[config.mk]
export PLATFORM = ihp-sg13g2
export DESIGN_NAME = tpu_host_driver
export DESIGN_NICKNAME = d
export VERILOG_FILES = /design/src/rtl/tpu_host_driver.sv
export SDC_FILE = /design/constraint.sdc
export NUM_CORES = 1
export LEC_CHECK = 0
export BUFFER_PORTS_ARGS = -buffer_cell sg13g2_buf_2
export CAP_MARGIN = 10
export CORE_MARGIN = 24
export CORE_UTILIZATION = 45
export CTS_CLUSTER_SIZE = 7
export DETAILED_ROUTE_END_ITERATION = 7
export HOLD_SLACK_MARGIN = 0.08
export PLACE_DENSITY = 0.72
export SKIP_LAST_GASP = 1
export SYNTH_ARGS = -nofsm -noshare
export SYNTH_HDL_FRONTEND = slang
export SYNTH_SLANG_ARGS = --single-unit
[constraint.sdc]
create_clock -name clk -period 0.96 [get_ports clk]
set_input_delay 0.048 -clock clk [delete_from_list [all_inputs] [get_ports clk]]
set_output_delay 0.048 -clock clk [all_outputs]
set_load 0.005 [all_outputs]
[src/rtl/tpu_host_driver.sv]
// Host-side driver for the small TPU: loads 8 operand bytes, waits for done
// (bounded by TIMEOUT_CYCLES), reads back 8 result bytes and offers one response.
module tpu_host_driver #(
   parameter int TIMEOUT_CYCLES = 64
) (
   input  logic        clk,
   input  logic        rst_n,
   input  logic        cmd_valid,
   output logic        cmd_ready,
   input  logic [63:0] cmd_data,
   input  logic        cmd_transpose,
   input  logic        cmd_activation,
   output logic [7:0]  tpu_ui_in,
   output logic [7:0]  tpu_uio_in,
   input  logic [7:0]  tpu_uo_out,
   input  logic [7:0]  tpu_uio_out,
   output logic        rsp_valid,
   input  logic        rsp_ready,
   output logic [63:0] rsp_data,
   output logic        rsp_timeout,
   output logic        busy
);

   localparam int WAIT_W = (TIMEOUT_CYCLES > 1) ? $clog2(TIMEOUT_CYCLES) : 1;
   localparam logic [WAIT_W-1:0] WAIT_LAST = WAIT_W'(TIMEOUT_CYCLES - 1);

   typedef enum logic [2:0] {
      IDLE,
      LOAD,
      WAIT_DONE,
      READ,
      RESP
   } state_t;

   state_t              state;
   logic [2:0]          byte_idx;
   logic [WAIT_W-1:0]   wait_cnt;
   logic [63:0]         cmd_q;
   logic                transpose_q;
   logic                activation_q;
   logic                flags_on;
   logic                done;
   logic                unused_status;

   assign done          = tpu_uio_out[7];
   assign unused_status = ^tpu_uio_out[6:0];

   // Flags accompany the command from the first LOAD byte through the last READ byte.
   assign flags_on   = (state == LOAD) || (state == WAIT_DONE) || (state == READ);
   assign cmd_ready  = (state == IDLE);
   assign busy       = (state != IDLE);
   assign tpu_ui_in  = (state == LOAD) ? cmd_q[{byte_idx, 3'b000} +: 8] : 8'h00;
   assign tpu_uio_in = {5'b00000, activation_q & flags_on, transpose_q & flags_on,
                        state == LOAD};

   always_ff @(posedge clk or negedge rst_n) begin
      if (!rst_n) begin
         state        <= IDLE;
         byte_idx     <= 3'd0;
         wait_cnt     <= '0;
         cmd_q        <= 64'd0;
         transpose_q  <= 1'b0;
         activation_q <= 1'b0;
         rsp_valid    <= 1'b0;
         rsp_timeout  <= 1'b0;
         rsp_data     <= 64'd0;
      end else begin
         case (state)
            IDLE: begin
               if (cmd_valid) begin
                  cmd_q        <= cmd_data;
                  transpose_q  <= cmd_transpose;
                  activation_q <= cmd_activation;
                  byte_idx     <= 3'd0;
                  state        <= LOAD;
               end
            end
            LOAD: begin
               byte_idx <= byte_idx + 3'd1;
               if (byte_idx == 3'd7) begin
                  wait_cnt <= '0;
                  state    <= WAIT_DONE;
               end
            end
            WAIT_DONE: begin
               // A done seen on the final allowed cycle still beats the timeout.
               if (done) begin
                  rsp_data[7:0] <= tpu_uo_out;
                  byte_idx      <= 3'd1;
                  state         <= READ;
               end else if (wait_cnt == WAIT_LAST) begin
                  rsp_data    <= 64'd0;
                  rsp_valid   <= 1'b1;
                  rsp_timeout <= 1'b1;
                  state       <= RESP;
               end else begin
                  wait_cnt <= wait_cnt + 1'b1;
               end
            end
            READ: begin
               rsp_data[{byte_idx, 3'b000} +: 8] <= tpu_uo_out;
               byte_idx <= byte_idx + 3'd1;
               if (byte_idx == 3'd7) begin
                  rsp_valid   <= 1'b1;
                  rsp_timeout <= 1'b0;
                  state       <= RESP;
               end
            end
            RESP: begin
               if (rsp_ready) begin
                  rsp_valid   <= 1'b0;
                  rsp_timeout <= 1'b0;
                  state       <= IDLE;
               end
            end
            default: state <= IDLE;
         endcase
      end
   end

endmodule

# Word-level counts from Yosys, hierarchy flattened
# Cells that the tools add are included.
# word_totals
out_inout_bits,84
input_bits,86
latch_bits,0
mem_count,0
regBits,144
rom_bits,0
ram_bits,0
# classes
mul,0
muxes,27
add_sub_neg,3
reduce_logical,16
n_shift,3
n_bitwise,2
order_cmp,0
div_mod_pow,0
eq_ne,15
# ops
op,n
64-bit one-hot mux with 2 select lines,1
64-bit bitwise mux,1
64-bit 2-to-1 mux,1
8-bit by 8-bit variable shift with 64-bit output (first input constant),1
64-bit by 7-bit indexed part select with 8-bit output,1
8-bit by 8-bit indexed part select with 64-bit output,1
56-bit 2-to-1 mux,1
3-bit 2-to-1 mux,8
6-bit 2-to-1 mux,3
8-bit 2-to-1 mux,2
3-bit one-hot mux with 5 select lines,1
6-bit one-hot mux with 2 select lines,1
2-bit inequality test (second input constant),5
5-bit AND reduction,2
3-bit one-hot mux with 3 select lines,1
3-bit nonzero test,3
6-bit negation with 8-bit output,1
6-bit by 1-bit adder with 6-bit output (second input constant),1
3-bit by 2-bit equality test with 1-bit output (second input constant),2
3-bit equality test (second input constant),2
6-bit equality test (second input constant),1
2-bit by 1-bit inequality test with 1-bit output (second input constant),3
1-bit one-hot mux with 3 select lines,2
3-bit AND reduction,2
11 further kinds,19

# Logic depth before layout (Yosys ltp)
# Gate-level depths: netlist (run 1).
# depth
word_depth,4
mapped_depth,8

# Worst setup path before layout (run 1)
# OpenSTA, ideal clock, no wires.
# synth_path
path_kind,register to register
start,register wait_cnt[2]
end,register rsp_data[16]
t_arrival_ns,0.870
path_slack_ns,-0.028
path_stages_with_launch,7
period_less_slack_ns,0.988
path_buffers,2
t_required_ns,0.841
cell_sequence,dfrbpq_1 nand4_1 buf_2 nor3_2 o21ai_1 buf_4 a21o_1
# synth_between
elab_chain_cells,3
# synth_lines
item,line_no,source
start: declaration,37,logic [WAIT_W-1:0] wait_cnt;
start signal: assignment,97,wait_cnt <= wait_cnt + 1'b1;
6-bit equality test,91,end else if (wait_cnt == WAIT_LAST) begin
2-bit by 1-bit inequality test with 1-bit output (no line),-,
3-bit AND reduction (no line),-,
end signal: indexed assignment,101,"rsp_data[{byte_idx, 3'b000} +: 8] <= tpu_uo_out;"
end: declaration,19,"output logic [63:0] rsp_data,"
# No other way between the ends.
# A chain may end at the register's enable or synchronous reset.

# Worst setup path in the final report (run 1)
# layout_path
start,register byte_idx[0]
end,output port tpu_ui_in[0]
# layout_between
elab_chain_cells,2
# layout_lines
item,line_no,source
start: declaration,36,logic [2:0] byte_idx;
start signal: assignment,79,byte_idx <= byte_idx + 3'd1;
start signal: assignment,102,byte_idx <= byte_idx + 3'd1;
64-bit by 7-bit indexed part select with 8-bit output,52,"assign tpu_ui_in = (state == LOAD) ? cmd_q[{byte_idx, 3'b000} +: 8] : 8'h00;"
8-bit 2-to-1 mux,52,
end: declaration,13,"output logic [7:0] tpu_ui_in,"
# No other way between the ends.

==> results of run 1 <==
## per-stage QoR
| step | setup slack (ps) | instance area (sq um) | util (%) | std cells |
|---|---|---|---|---|
| 2_1_floorplan | -20.18 | 12220 | - | 570 |
| 3_3_place_gp | -84.43 | 14340 | 55.03 | 790 |
| 3_5_place_dp | -224.6 | 14360 | 55.09 | 792 |
| 4_1_cts | -378.7 | 17730 | 68.02 | 952 |
| 5_1_grt | -415.3 | 18380 | 70.54 | 969 |
| 6_report | -333.4 | 18380 | 70.54 | 969 |
## layout by cell type, fill, tap and decap left out, drive strengths merged, types with 4 or more instances in the layout
cell and n:
a21o 50, a21oi 16, and2 47, buf 353, dfrbpq 144, dlygate4sd3 77, inv 52, mux2 67
mux4 16, nand2 44, nand2b 6, nand4 4, nor2 17, nor2b 4, nor3 19, o21ai 35
tielo 5
## worst reg2reg max path: cells and delay by family (launching register included)
kind                   cells  stage delay, ps
buffers and inverters      3             350
and+or+nand+nor            3             360
AOI/OAI and AO/OA          1              90
DFF                        1             200
## area by class of cell
cell class / instances / share of cell area [%]
timing repair buffer: 381 / 27.20
sequential: 144 / 38.44
multi-input combinational: 338 / 24.36
clock buffer: 49 / 8.182
tie: 5 / 0.1974
inverter: 36 / 1.145
clock inverter: 16 / 0.4737
## registers in the layout, summed over array words and instances (netlist names)
signal        count
cmd_q            64
rsp_data         64
wait_cnt          6
byte_idx          3
state             3
activation_q      1
rsp_timeout       1
rsp_valid         1
transpose_q       1
## routing by layer
metal | vias up | GRT usage (%)
Metal3 | 149 | 13.51
Metal5 | - | 0
Metal4 | 0 | 0.1749
Metal1 | 2850 | -
Metal2 | 2715 | 23.92
## cell families (layout without fill, tap and decap cells)
logic type | after synthesis | count (layout) | share of synthesized area [%]
flip-flops | 144 | 144 | 57.91
other | 1 | 5 | 0.05958
buffers and inverters | 83 | 482 | 6.464
AND/OR/NAND/NOR | 152 | 152 | 11.35
multiplexers | 83 | 83 | 14.98
AO/OA/AOI/OAI | 103 | 103 | 9.234
## where the power goes
part	internal (mW)	switching [mW]
Combinational	5.42	3.65
Clock	4.99	2.20
Sequential	11.9	1.08
## what timing repair did
action                                  in CTS  in global routing
endpoints found under the hold margin      140                  0
endpoints found under the setup margin     139                154
hold buffers                                77                  0
resized for setup                           64                 50
pin swaps                                   15                 17
setup buffers                               21                 21
## final timing paths
check	end	slack, ps	depth (start not counted)
setup / recovery	tpu_ui_in[0]	-330	6
hold / removal	wait_cnt[4]$_DFFE_PN0P_	130	5
setup reg to reg	rsp_data[42]$_DFFE_PN0P_	-160	7
hold reg to reg	wait_cnt[5]$_DFFE_PN0P_	290	2
max in group asynchronous	rsp_data[46]$_DFFE_PN0P_	70	5
min in group asynchronous	cmd_q[55]$_DFFE_PN0P_	430	3
==> out/results.txt, run 1 <==
Yosys reg bits = 144
Hold Path Origin = tpu_uio_out[7]
# diodes = 0
Maximum clock path buffer count = 3
Yosys top cell by area = dfrbpq_1
Outcome = complete, but fails checks
Final worst slack = -333.4 ps
Setup violators final = 152
Worst-path fanout max = 8
Synth Area per Inst = 21.52 sq um
Library cells used by synthesis = 35
Antenna violations before repair = 0
Total global routing track utilization = 9.114%
Vias in the first global route = 5,930
Largest net degree at the start of global routing = 17
Core Area = 0.02606 sq mm
# nets final = 1,041
Area of the multi-input gates = 0.004478 sq mm
DRC viols = 0
Tcrit/Tclk final = 134.7%
Max-fanout violation count = 1
Row cnt = 42
Post-synth top flop = dfrbpq_1
Die area = 0.04517 sq mm
Metal2 wire length = 18,060 microns
WL/cell = 33.00 microns
Total power = 29.24 mW
Critical path's slowest cell = mux4_1
Worst r2r src = byte_idx[0]$_DFFE_PN0P_
Routed vias/inst = 5.897
Max_cap viols = 0
Critical path startpoint category = register
Netlist Area Pre-Place = 0.01218 sq mm
Die width = 212.5 microns
Max Fclk = 0.7732 GHz
Clk sinks = 144
Crit Path Category = reg -> out
Post-DP HPWL = 21,690 microns
Violated checks = max-fanout violations, negative setup slack
Post-detailed-routing wire length = 31,970 microns
Slew of the pin with the lowest slew margin = 244.8 ps
Hold Fails Final Rpt = 0
Worst Hold Class = in -> reg
Top cell type's share of synthesized area = 57.91%
Synth Warn # = 1
CTS H-Tree Depth = 5
Fin Hold WS = 126.0 ps
Synth top cells by count = dfrbpq_1 (144), mux2_1 (67), a21o_1 (50)
First-pass GRT wire length = 46,300 microns
Worst IR drop on VDD = 20.36 mV
Register area = 0.007067 sq mm
Sequential fraction of the synthesis area = 57.91%
Largest cells by area after synthesis = dfrbpq_1 (58%), mux2_1 (10%), a21o_1 (5.2%)
Critical Path AT = 1250 ps
Worst slew margin = 90.24%
Initial Util = 46.74%
Top Layer Used = Metal4
CTS root buf = buf_8
Sum Neg Setup Slack = -19,260 ps
Routed via count = 5,714
Die height = 212.5 microns
Worst setup EP type = output port
Metal4 WL post-DR = 1059 microns
Leakage = 694.7 nW
RSZ-0062 raised after global routing = true
Clock period minus worst slack = 1293 ps
WL Metal3 = 12,860 microns
Clock transition at path regs = 20 ps
DR iter-0 viols = 333
Final Wtd Congestion = 0.5929
Crit-path max cell delay = 220 ps
Initial DRT Pass Iterations = 4
CP Cell Sequence = buf_16 > buf_16 > mux4_1 > nand2_2 > a21oi_2 > buf_2
# IOs = 170
# Taps = 0
Fillers = 1,013
Power Density = 1591 mW/mm^2
Grt total ovfl = 0
Clock insertion delay at the later pin of the skew report = 380 ps
Setup crit start = byte_idx[0]$_DFFE_PN0P_
Buffer and inverter count on the worst path = 3
PortBufs = 157
Routed Antenna Nets = 0
CTS Buf Count = 49
Critical path's most frequent cell = buf_16
Delay-heaviest family, CP = buffers and inverters
Pins over their slew limit = 0
Cells after Synth = 566
Synth-to-layout area growth = 50.91%
Share of cells above drive strength 1 = 35.81%
Most common cell in the netlist = dfrbpq_1
Worst EP required = 910 ps
TritonCTS clock tree = done
Clock skew = 15.25 ps
(Power assumes the default switching activity.)
==> run 2, diff against run 1 <==
CORE_ASPECT_RATIO = 0.5   (was not set)
==> run 2 against run 1 <==
  * The run still ends with max-fanout violations, negative setup slack unresolved
  * Clock-buffer cell count unchanged
  * Register-to-register slack lost 70 ps
  * Global-route usage fell by 0.50 points
  * Sequential cell count did not move
  * Clock skew is 2.3 ps lower
  * Hold slack better by 51 ps
==> out/results.txt, run 2 (synthesized netlist as in run 1, its figures left out) <==
Outcome = complete, but fails checks
Violated checks = max-fanout violations, negative setup slack
DRC viols = 0 (unchanged)
Clock insertion delay at the later pin of the skew report = 370 ps (about the same)
Grt total ovfl = 0 (unchanged)
# IOs = 170 (unchanged)
Clk sinks = 144 (unchanged)
Register area = 0.007065 sq mm (about the same)
Clock transition at path regs = 30 ps (about the same)
Hold Path Origin = tpu_uio_out[7]
# nets final = 1,041 (unchanged)
Max Fclk = 0.7832 GHz (+1.3%)
Initial Util = 46.24% (-0.50 points)
Fillers = 1,051 (+3.8%)
Worst slew margin = 90.49% (+0.25 points)
Clock skew = 13.00 ps (-2.252 ps)
Worst EP required = 910 ps (about the same)
Row cnt = 30 (-29%)
R2R Path End = byte_idx[2]$_DFFE_PN0P_
Power Density = 1589 mW/mm^2 (-0.13%)
Worst IR drop on VDD = 24.05 mV (+18%)
Switch Pwr = 6.921 mW (about the same)
CTS H-Tree Depth = 5 (unchanged)
Worst-path fanout max = 8 (unchanged)
Slew of the pin with the lowest slew margin = 238.5 ps (-6.236 ps)
Most frequent cells in the layout = buf_2 (175), dfrbpq_1 (138), dlygate4sd3_1 (77), buf_1 (69), mux2_1 (66)
RSZ-0062 raised after global routing = true
Worst Hold Class = in -> reg
Leakage = 706.6 nW (+1.7%)
Routed via count = 5,779 (+1.1%)
# diodes = 0 (unchanged)
TritonCTS clock tree = done
Share of cells above drive strength 1 = 35.71% (-0.10 points)
Hold Path Stages = 5 (unchanged)
Worst r2r src = state[2]$_DFFE_PN0P_
Endpoint, Worst Hold = wait_cnt[4]$_DFFE_PN0P_
Placed cell count = 796 (+0.51%)
Total global routing track utilization = 8.618% (-0.50 points)
Clock power frac = 24.7% (about the same)
Worst R2R Path Depth = 8 (+1)
Sw Ratio = 23.68% (about the same)
Clock period minus worst slack = 1277 ps (-16.50 ps)
Max-fanout violation count = 1 (unchanged)
WL/cell = 31.98 microns (-3.1%)
Critical Path AT = 1230 ps (-20 ps)
Routed vias/inst = 5.964 (+1.1%)
Crit Path Category = reg -> out
DR iter-0 viols = 430 (+29%)
Initial DRT Pass Iterations = 5 (+1)
Final Wtd Congestion = 0.4991 (-16%)
Routed Antenna Nets = 0 (unchanged)
Top Registers = cmd_q: 64 flops, rsp_data: 64 flops, wait_cnt: 6 flops
Tcrit/Tclk final = 133.0% (-1.7 points)
Die area = 0.04613 sq mm (+2.1%)
Largest net degree at the start of global routing = 17 (unchanged)
CTS Buf Count = 49 (unchanged)
Final worst slack = -316.9 ps (+16.50 ps)
Area of the multi-input gates = 0.004547 sq mm (+1.5%)
Seq pwr share = 44.1% (-0.3 points)
Die height = 164.3 microns (-23%)
# Taps = 0 (unchanged)
Core Area = 0.02635 sq mm (+1.1%)
Worst setup EP type = output port
Post-DP HPWL = 20,510 microns (-5.4%)
P_int = 22.31 mW (about the same)
Setup violators final = 157 (+3.3%)
Comb power frac = 31.2% (+0.2 points)
Synth-to-layout area growth = 51.06% (about the same)
Hold Fails Final Rpt = 0 (unchanged)
Cell Count, Final, Fillers Out = 969 (unchanged)
Total power = 29.23 mW (about the same)
Die width = 280.7 microns (+32%)
PortBufs = 157 (unchanged)
Max_cap viols = 0 (unchanged)
Pins over their slew limit = 0 (unchanged)
First-pass GRT wire length = 45,520 microns (-1.7%)
Post-detailed-routing wire length = 30,990 microns (-3.1%)
CTS root buf = buf_8
Commonest non-fill, non-tap cell in the layout = buf_2
R2r setup slk = -230 ps (-70 ps)
Critical path startpoint category = register
Vias in the first global route = 6,009 (+1.3%)
Antenna violations before repair = 0 (unchanged)
Maximum clock path buffer count = 3 (unchanged)
## run 2: layout make-up
type | instances | area share (%)
multi-input cells | 338 | 24.71
clock inverters | 16 | 0.4733
tie cells | 5 | 0.1972
inverters | 36 | 1.094
clock buffers | 49 | 8.174
flip-flops and latches | 144 | 38.39
repair buffers | 381 | 26.96
## run 2: power by group through the flow
stage	logic (mW)	registers (mW)	clock network, mW
2_1_floorplan	4.38	12.6	0
3_3_place_gp	7.08	12.8	0
3_5_place_dp	7.21	12.9	0
4_1_cts	8.51	12.8	7.22
5_1_grt	9.75	13.1	7.54
6_report	9.12	12.9	7.22
## run 2: how the worst max path moves through the flow
stage,startpoint,endpoint,cells after the start
CTS,byte_idx[0]$_DFFE_PN0P_,tpu_ui_in[4],6
detailed placement,state[0]$_DFFE_PN0P_,cmd_q[43]$_DFFE_PN0P_,6
floorplan,state[0]$_DFFE_PN0P_,rsp_data[16]$_DFFE_PN0P_,7
global placement,wait_cnt[3]$_DFFE_PN0P_,rsp_data[8]$_DFFE_PN0P_,5
finish,byte_idx[0]$_DFFE_PN0P_,tpu_ui_in[0],6
global route,state[2]$_DFFE_PN0P_,tpu_ui_in[4],8
## run 2: per-layer routing
layer | wire [microns] | GRT usage (%)
Metal5 | 2 | 0
Metal4 | 1268 | 0.06697
Metal3 | 11140 | 11.28
Metal2 | 18580 | 24.73
## run 2: stage by stage
step / TNS (ps) / hold WS [ps] / setup slack [ps] / util, % / instance area (sq um)
after CTS: -19300 / 136.1 / -293.8 / 68.51 / 18050
after global placement: -6345 / 241.3 / -83.01 / 54.73 / 14420
after detailed placement: -7068 / 241.3 / -100.6 / 54.76 / 14430
after global routing: -31230 / 186.3 / -397.9 / 69.85 / 18400
after floorplan: -807.1 / 145.0 / -20.18 / - / 12220
final: -20190 / 177.2 / -316.9 / 69.85 / 18400
## run 2: worst max-delay path, stage by stage (launching register included)
cell and delay, ps:
dfrbpq_2 200, buf_8 90, buf_16 80, mux4_1 230, nand2_2 90, a21oi_2 80, buf_2 90
## run 2: what timing repair did
| action | 4_1_cts | 5_1_grt |
|---|---|---|
| setup buffers | 21 | 13 |
| endpoints found under the hold margin | 142 | 0 |
| hold buffers | 77 | 0 |
| resized for setup | 78 | 45 |
| setup endpoints to repair | 151 | 155 |
| pin swaps | 74 | 22 |
